## src/rtl/alu_ctrl_pkg.sv

```systemverilog
// Shared constants for the ALU control sequencer: op encodings, main-control
// aoi codes, R-type function codes and the sequencer FSM states.
package alu_ctrl_pkg;

  localparam logic [2:0] OP_AND = 3'b000;
  localparam logic [2:0] OP_OR  = 3'b001;
  localparam logic [2:0] OP_ADD = 3'b010;
  localparam logic [2:0] OP_MUL = 3'b011;
  localparam logic [2:0] OP_DIV = 3'b100;
  localparam logic [2:0] OP_NOP = 3'b101;
  localparam logic [2:0] OP_SUB = 3'b110;
  localparam logic [2:0] OP_SLT = 3'b111;

  localparam logic [1:0] AOI_ADD   = 2'b00;
  localparam logic [1:0] AOI_SUB   = 2'b01;
  localparam logic [1:0] AOI_RTYPE = 2'b10;
  localparam logic [1:0] AOI_OR    = 2'b11;

  localparam logic [3:0] FC_ADD = 4'b0000;
  localparam logic [3:0] FC_SUB = 4'b0010;
  localparam logic [3:0] FC_AND = 4'b0100;
  localparam logic [3:0] FC_OR  = 4'b0101;
  localparam logic [3:0] FC_SLT = 4'b1010;
  localparam logic [3:0] FC_MUL = 4'b1000;
  localparam logic [3:0] FC_DIV = 4'b1001;

  typedef enum logic {
    ST_IDLE  = 1'b0,
    ST_MULTI = 1'b1
  } state_e;

endpackage

```

## src/rtl/alu_ctrl_seq_decode.sv

```systemverilog
// Combinational aoi/function-code decoder shared with the single-cycle core.
// Divide decode is present only when ALUCU_DIV_EN is defined.
module alu_ctrl_decode
  import alu_ctrl_pkg::*;
#(
  parameter int FC_W = 4
) (
  input  logic [1:0]      aoi,
  input  logic [FC_W-1:0] functionCode,
  output logic [2:0]      op,
  output logic            isMulti,
  output logic            isDiv,
  output logic            illegal
);

  logic fc_hi_zero;

  // Only the low nibble is decoded; any set upper bit makes the code illegal.
  assign fc_hi_zero = ((functionCode >> 4) == '0);

  // Map aoi (and for R-type the function code) to an ALU op; unknown -> NOP+illegal.
  always_comb begin
    op      = OP_NOP;
    isMulti = 1'b0;
    isDiv   = 1'b0;
    illegal = 1'b0;
    case (aoi)
      AOI_ADD: op = OP_ADD;
      AOI_SUB: op = OP_SUB;
      AOI_OR:  op = OP_OR;
      AOI_RTYPE: begin
        if (!fc_hi_zero) begin
          illegal = 1'b1;
        end else begin
          case (functionCode[3:0])
            FC_ADD: op = OP_ADD;
            FC_SUB: op = OP_SUB;
            FC_AND: op = OP_AND;
            FC_OR:  op = OP_OR;
            FC_SLT: op = OP_SLT;
            FC_MUL: begin
              op      = OP_MUL;
              isMulti = 1'b1;
            end
            FC_DIV: begin
`ifdef ALUCU_DIV_EN
              op      = OP_DIV;
              isMulti = 1'b1;
              isDiv   = 1'b1;
`else
              illegal = 1'b1;
`endif
            end
            default: illegal = 1'b1;
          endcase
        end
      end
      // X/Z on aoi falls through here in four-state simulation.
      default: illegal = 1'b1;
    endcase
  end

endmodule

```

## src/rtl/alu_ctrl_seq.sv

```systemverilog
// ALU control sequencer: registers the decoded ALU op for EX and holds off new
// work for the occupancy of multiply/divide via an IDLE/MULTI FSM and a down
// counter. Optional macro ALUCU_DIV_EN compiles in divide decode and
// DIV_CYCLES occupancy.
module alu_ctrl_seq
  import alu_ctrl_pkg::*;
#(
  parameter int FC_W       = 4,
  parameter int OP_W       = 3,
  parameter int MUL_CYCLES = 4,
  parameter int DIV_CYCLES = 8
) (
  input  logic            clk,
  input  logic            reset,
  input  logic            inValid,
  output logic            inReady,
  input  logic [1:0]      aoi,
  input  logic [FC_W-1:0] functionCode,
  output logic [OP_W-1:0] op,
  output logic            opValid,
  output logic            busy,
  output logic            done,
  output logic            illegal
);

`ifdef ALUCU_DIV_EN
  localparam int CNT_MAX  = (MUL_CYCLES > DIV_CYCLES) ? MUL_CYCLES : DIV_CYCLES;
  localparam int DIV_LOAD = DIV_CYCLES - 1;
`else
  // Without the divider DIV_CYCLES has no effect; it is referenced only so
  // the parameter list is identical in both builds.
  localparam int CNT_MAX  = MUL_CYCLES + 0 * DIV_CYCLES;
  localparam int DIV_LOAD = MUL_CYCLES - 1;
`endif
  localparam int CNT_W    = (CNT_MAX > 1) ? $clog2(CNT_MAX) : 1;
  localparam int MUL_LOAD = MUL_CYCLES - 1;

  state_e          state_q, state_d;
  logic [CNT_W-1:0] cnt_q, cnt_d;
  logic [OP_W-1:0] op_q, op_d;
  logic            op_valid_q, op_valid_d;
  logic            illegal_q, illegal_d;

  logic [2:0]      dec_op;
  logic            dec_multi;
  logic            dec_div;
  logic            dec_illegal;

  alu_ctrl_decode #(.FC_W(FC_W)) u_decode (
    .aoi          (aoi),
    .functionCode (functionCode),
    .op           (dec_op),
    .isMulti      (dec_multi),
    .isDiv        (dec_div),
    .illegal      (dec_illegal)
  );

  // Next-state: accept in IDLE, count down occupancy in MULTI.
  always_comb begin
    state_d    = state_q;
    cnt_d      = cnt_q;
    op_d       = op_q;
    op_valid_d = 1'b0;
    illegal_d  = 1'b0;
    case (state_q)
      ST_IDLE: begin
        if (inValid) begin
          op_d       = OP_W'(dec_op);
          op_valid_d = 1'b1;
          illegal_d  = dec_illegal;
          if (dec_multi) begin
            cnt_d   = dec_div ? CNT_W'(DIV_LOAD) : CNT_W'(MUL_LOAD);
            state_d = ST_MULTI;
          end
        end
      end
      ST_MULTI: begin
        if (cnt_q == '0) begin
          state_d = ST_IDLE;
        end else begin
          cnt_d = cnt_q - CNT_W'(1);
        end
      end
      default: state_d = ST_IDLE;
    endcase
  end

  // Registers; reset aborts any multi-cycle op and discards that cycle's input.
  always_ff @(posedge clk) begin
    if (reset) begin
      state_q    <= ST_IDLE;
      cnt_q      <= '0;
      op_q       <= OP_W'(OP_NOP);
      op_valid_q <= 1'b0;
      illegal_q  <= 1'b0;
    end else begin
      state_q    <= state_d;
      cnt_q      <= cnt_d;
      op_q       <= op_d;
      op_valid_q <= op_valid_d;
      illegal_q  <= illegal_d;
    end
  end

  assign inReady = (state_q == ST_IDLE);
  assign busy    = (state_q == ST_MULTI);
  assign done    = (state_q == ST_MULTI) && (cnt_q == '0);
  assign op      = op_q;
  assign opValid = op_valid_q;
  assign illegal = illegal_q;

endmodule

```

## config.mk

```make
export PLATFORM = ihp-sg13g2
export DESIGN_NAME = alu_ctrl_seq
export DESIGN_NICKNAME = d
export VERILOG_FILES = /design/src/rtl/alu_ctrl_pkg.sv /design/src/rtl/alu_ctrl_seq_decode.sv /design/src/rtl/alu_ctrl_seq.sv
export SDC_FILE = /design/constraint.sdc
export NUM_CORES = 1
export LEC_CHECK = 0
export BUFFER_PORTS_ARGS = -buffer_cell sg13g2_buf_2
export CAP_MARGIN = 20
export CORE_AREA = 20 20 83 86
export CTS_CLUSTER_SIZE = 7
export DETAILED_ROUTE_END_ITERATION = 8
export DIE_AREA = 0 0 103 106
export SLEW_MARGIN = 10
export SYNTH_ARGS = -nofsm -noshare
export SYNTH_HDL_FRONTEND = slang
export SYNTH_HIERARCHICAL = 1
export SYNTH_SLANG_ARGS = --single-unit
export TNS_END_PERCENT = 100
```

## constraint.sdc

```tcl
create_clock -name clk -period 2.1 [get_ports clk]
set_input_delay 0.315 -clock clk [delete_from_list [all_inputs] [get_ports clk]]
set_output_delay 0.315 -clock clk [all_outputs]
set_load 0.005 [all_outputs]
```

## ihp-sg13g2_excerpts/config.mk

```make
# Some lines of ihp-sg13g2/config.mk
# The design's config.mk overrides what is set with ?=.
export DONT_USE_CELLS += \
sg13g2_lgcp_1 \
sg13g2_sighold \
sg13g2_slgcp_1 \
sg13g2_dfrbp_2
export CORE_MARGIN ?= 17.5
export PLACE_DENSITY ?= 0.65
export MIN_ROUTING_LAYER    ?= Metal2
export MAX_ROUTING_LAYER    ?= Metal5
```

## ihp-sg13g2_excerpts/tech.lef

```lef
# Some lines of ihp-sg13g2/lef/sg13g2_tech.lef
LAYER Metal2
  TYPE ROUTING ;
  DIRECTION VERTICAL ;
  PITCH 0.48 ;
  WIDTH 0.20 ;
END Metal2
LAYER Metal3
  TYPE ROUTING ;
  DIRECTION HORIZONTAL ;
  PITCH 0.42 ;
  WIDTH 0.20 ;
END Metal3
LAYER Metal4
  TYPE ROUTING ;
  DIRECTION VERTICAL ;
  PITCH 0.48 ;
  WIDTH 0.20 ;
END Metal4
LAYER Metal5
  TYPE ROUTING ;
  DIRECTION HORIZONTAL ;
  PITCH 0.42 ;
  WIDTH 0.20 ;
END Metal5
# Some lines of ihp-sg13g2/lef/sg13g2_stdcell.lef
SITE CoreSite
  CLASS CORE ;
  SIZE 0.48 BY 3.78 ;
END CoreSite
```

## ihp-sg13g2_excerpts/setRC.tcl

```tcl
# Some lines of ihp-sg13g2/setRC.tcl
# Resistance in kohm and capacitance in pF, per um of wire. Final timing uses extracted values instead.
set_layer_rc -layer Metal2 -resistance 2.53519E-03 -capacitance 1.69121E-04
set_layer_rc -layer Metal3 -resistance 1.54329E-03 -capacitance 1.82832E-04
set_layer_rc -layer Metal4 -resistance 6.31424E-04 -capacitance 1.66454E-04
set_layer_rc -layer Metal5 -resistance 6.84051E-04 -capacitance 8.57431E-05
set_wire_rc -signal -resistance 2.07259E-03 -capacitance 1.73072E-04
set_wire_rc -clock -resistance 2.48603E-03 -capacitance 1.44812E-04
```

## ihp-sg13g2_excerpts/cells.lib

```liberty
/* An excerpt, not the whole library; the values are those that the flow read. It holds, for a
   selection of cell families, the type with the most total area after synthesis. Some cells of the
   worst setup path after layout are included. Delay tables are given for some arcs of that path,
   cut to the rows and columns near its slews and loads. The other tables are samples, cut to their
   first index points. Other cells, attributes and tables are omitted. */
/* ihp-sg13g2/lib/sg13g2_stdcell_typ_1p20V_25C.lib */
library (sg13g2_stdcell_typ_1p20V_25C) {
  delay_model : table_lookup;
  capacitive_load_unit (1,pf);
  leakage_power_unit : "1pW";
  time_unit : "1ns";
  voltage_unit : "1V";
  nom_temperature : 25;
  nom_voltage : 1.2;
  operating_conditions (sg13g2_stdcell_typ_1p20V_25C) {
    process : 1;
    temperature : 25;
    voltage : 1.2;
  }
  power_lut_template (POWER_7x7ds1) {
    variable_1 : input_transition_time;
    variable_2 : total_output_net_capacitance;
  }
  lu_table_template (TIMING_DELAY_7x7ds1) {
    variable_1 : input_net_transition;
    variable_2 : total_output_net_capacitance;
  }
  power_lut_template (passive_POWER_7x1ds1) {
    variable_1 : input_transition_time;
  }
  cell (sg13g2_buf_2) {
    area : 9.072;
    pin (X) {
      direction : "output";
      function : "A";
      max_capacitance : 0.6;
      timing () {
        related_pin : "A";
        timing_sense : positive_unate;
        timing_type : combinational;
        cell_rise (TIMING_DELAY_7x7ds1) {
          index_1 ("0.0186, 0.0966");
          index_2 ("0.001, 0.0468");
          values ( \
            "0.0560683, 0.126202", \
            "0.0935084, 0.164723" \
          );
        }
      }
    }
    pin (A) {
      direction : "input";
      capacitance : 0.00261926;
      rise_capacitance : 0.002663;
      fall_capacitance : 0.00257552;
    }
  }
  cell (sg13g2_dfrbpq_1) {
    area : 48.9888;
    cell_leakage_power : 510.516;
    pin (Q) {
      direction : "output";
      function : "IQ";
      max_capacitance : 0.3;
      timing () {
        related_pin : "CLK";
        timing_sense : non_unate;
        timing_type : rising_edge;
        cell_rise (TIMING_DELAY_7x7ds1) {
          index_1 ("0.0186, 0.0966, 0.174");
          index_2 ("0.0234, 0.039");
          values ( \
            "0.221556, 0.264872", \
            "0.259702, 0.303134", \
            "0.28525, 0.328671" \
          );
        }
      }
    }
    pin (CLK) {
      direction : "input";
      capacitance : 0.00276968;
      rise_capacitance : 0.00296935;
      fall_capacitance : 0.00253673;
      internal_power () {
        rise_power (passive_POWER_7x1ds1) {
          index_1 ("0.0186, 0.0966");
          values ( \
            "0.0110468, 0.0106605" \
          );
        }
      }
    }
    pin (D) {
      direction : "input";
      capacitance : 0.00141962;
      rise_capacitance : 0.00140953;
      fall_capacitance : 0.00142972;
    }
    pin (RESET_B) {
      direction : "input";
      capacitance : 0.00508666;
      rise_capacitance : 0.00509659;
      fall_capacitance : 0.00507838;
    }
    ff (IQ,IQN) {
      clear : "RESET_B'";
      clocked_on : "CLK";
      next_state : "D";
    }
  }
  cell (sg13g2_mux2_1) {
    area : 18.144;
    cell_leakage_power : 246.339;
    pin (X) {
      direction : "output";
      function : "(!S*A0)+(S*A1)";
      max_capacitance : 0.3;
    }
    pin (A0) {
      direction : "input";
      capacitance : 0.00278055;
      rise_capacitance : 0.00282301;
      fall_capacitance : 0.00273808;
    }
    pin (A1) {
      direction : "input";
      capacitance : 0.00288461;
      rise_capacitance : 0.0029269;
      fall_capacitance : 0.00284232;
    }
    pin (S) {
      direction : "input";
      capacitance : 0.00505031;
      rise_capacitance : 0.00509659;
      fall_capacitance : 0.00500403;
    }
  }
  cell (sg13g2_nand2b_1) {
    area : 9.072;
    cell_leakage_power : 128.618;
    pin (Y) {
      direction : "output";
      function : "!(!A_N*B)";
      max_capacitance : 0.3;
      timing () {
        related_pin : "B";
        timing_sense : negative_unate;
        timing_type : combinational;
        cell_fall (TIMING_DELAY_7x7ds1) {
          index_1 ("0.0186, 0.0966, 0.174");
          index_2 ("0.001, 0.0234");
          values ( \
            "0.0378554, 0.132506", \
            "0.0611691, 0.167966", \
            "0.0754259, 0.198831" \
          );
        }
      }
      internal_power () {
        related_pin : "B";
        rise_power (POWER_7x7ds1) {
          index_1 ("0.0186, 0.0966");
          index_2 ("0.001, 0.0234, 0.039");
          values ( \
            "0.00203708, 0.00218975, 0.00216363", \
            "0.00189283, 0.00205823, 0.00208232" \
          );
        }
      }
    }
    pin (A_N) {
      direction : "input";
      capacitance : 0.00224218;
      rise_capacitance : 0.0022721;
      fall_capacitance : 0.00221226;
    }
    pin (B) {
      direction : "input";
      capacitance : 0.00302537;
      rise_capacitance : 0.00314371;
      fall_capacitance : 0.00290704;
    }
  }
  cell (sg13g2_nor2_1) {
    area : 7.2576;
    pin (Y) {
      direction : "output";
      function : "!(A+B)";
      max_capacitance : 0.3;
      timing () {
        related_pin : "B";
        timing_sense : negative_unate;
        timing_type : combinational;
        cell_rise (TIMING_DELAY_7x7ds1) {
          index_1 ("0.0186, 0.0966");
          index_2 ("0.001, 0.0234, 0.039");
          values ( \
            "0.0354437, 0.167884, 0.257977", \
            "0.0583183, 0.203188, 0.293381" \
          );
        }
      }
    }
    pin (A) {
      direction : "input";
      capacitance : 0.00304068;
      rise_capacitance : 0.00301218;
      fall_capacitance : 0.00306918;
    }
    pin (B) {
      direction : "input";
      capacitance : 0.00291906;
      rise_capacitance : 0.00299277;
      fall_capacitance : 0.00284534;
    }
  }
}
```

Yosys cells after proc, flatten, opt, wreduce, memory -nomap -nowiden
Cells that the tools add are included.

storage, ports and cells
  flip-flop bits (word level) = 8
  bits of input ports = 9
  output and inout port bits = 8
  word-level logic and storage cells = 43

operators by class
  add/subtract/negate cells = 1
  equality and inequality tests = 11
  multiplexer cells = 14
  bitwise operators = 3
  reduce and logical (&&, ||, !) cells = 9

operator list
  kind                 number
  $pmux 3 s6           1
  $pmux 3 s4           1
  $eq 4x3->1 const B   2
  $eq 4x4->1 const B   2
  $mux 1               7
  $mux 2               3
  $reduce_or 6->1      1
  $eq 2x2->1 const B   2
  $eq 4x2->1 const B   1
  $logic_not 2->1      2
  $logic_not 4->1      1
  $ne 2x2->1 const B   2
  $pmux 2 s2           1
  $reduce_or 4->1      1
  $not 1->1            3
  $reduce_and 3->1     1
  $eq 2x1->1 const B   1
  $ne 2x1->1 const B   1
  $pmux 1 s2           1
  $reduce_and 2->1     1
  $reduce_or 2->1      1
  $sub 2x1->2 const B  1
  $logic_and 1x1->1    1

Logic depth before layout (Yosys ltp)
  depth in word-level cells = 6
  gate-level depth with buffers = 5
  depth with buffers taken out = 5

Modules after synthesis
The synthesis kept the hierarchy.

by module, submodules not included
  module           instances  cells an instance  area each (µm²)  seq. area each (µm²)
  alu_ctrl_seq     1          31                 618.7            391.9
  alu_ctrl_decode  1          18                 172.4            0.0

Worst setup path before layout
OpenSTA, ideal clock, no wires.

  path kind = input -> register
  from = in functionCode[2]
  to = reg cnt_q[0]
  setup time = 0.121 ns
  data arrival time = 0.812 ns
  data required time = 1.979 ns
  setup slack = 1.166 ns
  stages = 5
  path buffers = 0
  path through = or2_2 > nor4_2 > a21o_1 > a22oi_1 > nor2_1

between the ends
  cells in the longest elaborated chain, start to end = 5

ends and longest elaborated chain
  what                        line                       RTL
  start: declaration          alu_ctrl_seq.sv:18         input logic [FC_W-1:0] functionCode,
  $eq 4x4->1                  alu_ctrl_seq_decode.sv:35  case (functionCode[3:0])
  $mux 1                      alu_ctrl_seq_decode.sv:35
  $mux 1                      alu_ctrl_seq_decode.sv:27  case (aoi)
  net dec_multi               alu_ctrl_seq.sv:45         logic dec_multi;
  $ne 2x1->1 (no line)        -
  $reduce_and 3->1 (no line)  -
  end signal: assignment      alu_ctrl_seq.sv:98         cnt_q <= cnt_d;
  end: declaration            alu_ctrl_seq.sv:39         logic [CNT_W-1:0] cnt_q, cnt_d;

The timed path passes the listed nets, and every way through them passes these cells.
A chain may end at the register's enable or synchronous reset.

Final worst setup path
  from = reg state_q (netlist: busy)
  to = out done

between the ends
  cells in the longest elaborated chain, start to end = 1

ends and longest elaborated chain
  what                      line                 RTL
  start: declaration        alu_ctrl_seq.sv:38   state_e state_q, state_d;
  start signal: assignment  alu_ctrl_seq.sv:97   state_q <= state_d;
  $logic_and 1x1->1         alu_ctrl_seq.sv:107  assign done = (state_q == ST_MULTI) && (cnt_q == '0);
  end: declaration          alu_ctrl_seq.sv:22   output logic done,

Every way passes these cells.

Cells and area after synthesis, for the excerpt's cell types
cells by type
  library cell      number  total area (µm²)
  dfrbpq_1          8       391.9
  nand2b_1          5       45.4
  mux2_1            2       36.3
  nor2_1            3       21.8
  other types (19)  31      295.7
  total             49      791.0

Slew, load and delay along the final worst setup path
Extracted parasitics: loads include the wires, and delays are computed at the effective capacitance, not at the whole load.

start of the path
  path kind = register -> output
  launch clock arrival = 0.1482 ns

arc by arc
  library cell  pins      edge in and out  wire delay to the input (ns)  input slew (ns)  fanout  output load (pF)  arc delay (ns)  output arrival (ns)
  dfrbpq_1      CLK to Q  rise to rise     0.0000                        0.0429           6       0.0270            0.2431          0.3913
  nand2b_1      B to Y    rise to fall     0.0004                        0.1151           2       0.0072            0.0951          0.4868
  nor2_1        B to Y    fall to rise     0.0000                        0.0624           1       0.0044            0.0693          0.5561
  buf_2         A to X    rise to rise     0.0000                        0.0607           1       0.0092            0.0889          0.6450

at the end point
  data arrival time = 0.6453 ns
  data required time = 1.7850 ns
  setup slack = 1.1397 ns

==> out/metrics.yaml <==
placement:
  place_congestion: 0.498
  port_buffers: 16
  dpl.hpwl_mm: 1.30
  pre_cts_ws_ps: 1010
route:
  drtPass1Iterations: 2
  finalWirelength_mm: 1.51
  drcViolationCount: 0
  drtIter0Drc: 18
  ant_nets: 0
  wire_per_inst_um: 20.7
  via_per_inst: 4.84
  vias: 353
global_routing:
  grt-busiest-layer: "Metal2"
  grt_max_degree: 8
  grt.metal2_usage_pct: 5.06
  grt_pass1_vias: 357
  track_usage_pct: 2.11
  grt_overflow_total: 0
  antenna_found_initial: 0
  grt_pass1_wl_mm: 2.33
  use_metal4_pct: 0
  grtUsagemetal3_pct: 3.59
min_path:
  worstHoldEndpoint: "op[1]"
  hold_class: "reg -> reg"
  min_path_cells: 2
  hp-start: "op[1]"
final_layout:
  layout-area-overhead-vs-synth_pct: 28.7
  drive_gt1_share_pct: 32.9
  multi_input_comb_area_um2: 361
  fillCellCount: 269
  antenna_cells: 0
  nNetsFinal: 84
  seq_area_um2: 392
critical_path:
  required_ps: 1780
  r2r-end: "op[2]"
  cp.arrival_ps: 650
  reg2regPathDepth: 3
  r2r_start: "busy"
  crit_type: "reg -> out"
  cp_max_fo: 6
  startpoint_type: "flip-flop"
  end_kind: "output port"
  ff2ff_setup_slack_ps: 1350
power_and_ir_drop:
  ir_worst_vdd_v: 0.00107
  p_leak_nw: 176
  p_per_area_mw_per_mm2: 298
floorplan:
  die_h_um: 106
  start_util_pct: 20.6
  fp.dieW_um: 103
  core-area_mm2: 0.00377
  ios: 17
  die-area_mm2: 0.0109
  n_tap_cell: 0
  rows: 16
sta:
  worst_slack_ps: 1140
  max_freq_mhz: 1040
  rsz0062_at_grt: "false"
  fin_tns_setup_ps: 0
  finalHoldViolCount: 0
  skew_ps: 2.29
  slew_viol_final: 0
  drv_fanout: 0
  period_needed_ps: 960
  period_share_pct: 45.7
  slew_headroom_pct: 94.4
  setup_viol: 0
  worstMarginPinSlew_ps: 142
clock_network:
  cts_tree: "built"
  cts_buffers: 3
  root_buffer: "buf_2"
  htreeDepth: 1
  cts_hold_buf: 0
  cts_sinks: 8
  clkTransAtPathRegs_ps: 50
  clock_latency_ps: 150
  post_cts_resized: 0
  clockBufferDepth: 2
  cts_setup_buffers: 0
outcome:
  status: "finished clean"
synthesis:
  synth_warnings: 4
  synth.avg_cell_area_um2: 16.5
  syn_inst: 47
  netlist_area_um2: 777
run:
  drv_cap: 0
-- placed cells by master, fill, tap and decap left out, drive strengths merged, types with 2 or more instances in the layout --
cell type	count
buf	19
dfrbpq	8
tiehi	8
nand2b	5
a21oi	4
nor2b	4
nor2	3
inv	3
o21ai	3
or2	3
nand2	2
mux2	2
and2	2
nor3	2
nor4	2
-- per-stage QoR --
| step | hold slack (ps) | total power [mW] | area (um2) | instances | util [%] |
|---|---|---|---|---|---|
| final | 313 | 0.298 | 1000 | 73 | 26.5 |
| after global routing | 338 | 0.312 | 1000 | 73 | 26.5 |
| after CTS | 321 | 0.302 | 1000 | 73 | 26.5 |
| after detailed placement | 307 | 0.242 | 973 | 70 | 25.8 |
| after global placement | 300 | 0.242 | 973 | 70 | 25.8 |
| after floorplan | 284 | 0.227 | 827 | 54 | - |
-- area by class of cell --
| cell class | count | area share, % |
|---|---|---|
| flip-flops and latches | 8 | 39.2 |
| clock buffers | 3 | 2.72 |
| repair buffers | 16 | 14.5 |
| multi-input cells | 35 | 36.1 |
| inverters | 3 | 1.63 |
| tie cells | 8 | 5.81 |
-- worst max-delay path: stages (launching register included) --
cell      delay [ps]
dfrbpq_1         240
nand2b_1         100
nor2_1            70
buf_2             90
-- registers in the layout (all words and copies together), names as in the netlist --
name / flops
opValid: 1
op: 3
illegal: 1
cnt_q: 2
busy: 1
-- where the power goes --
group | total [mW] | switching, mW | internal [mW]
Clock | 0.0587 | 0.0304 | 0.0282
Sequential | 0.210 | 0.00145 | 0.208
Combinational | 0.0298 | 0.0141 | 0.0157
Total | 0.298 | 0.0459 | 0.252
-- metal layers --
metal   routed length [um]  vias up
Metal5                   0        -
Metal4                   0        0
Metal3                 683        0
Metal2                 824      145
Metal1                   -      208
-- worst max-delay path by stage --
| stage | endpoint | cells past startpoint | slack [ps] | startpoint |
|---|---|---|---|---|
| finish | done | 3 | 1140 | busy |
| global route | done | 3 | 1060 | busy |
| CTS | done | 3 | 1120 | busy |
| detailed placement | cnt_q[0] | 6 | 1010 | functionCode[2] |
| global placement | cnt_q[0] | 6 | 1040 | functionCode[2] |
| floorplan | cnt_q[0] | 5 | 1170 | functionCode[2] |
No activity file was read; power rests on OpenSTA's default activity.
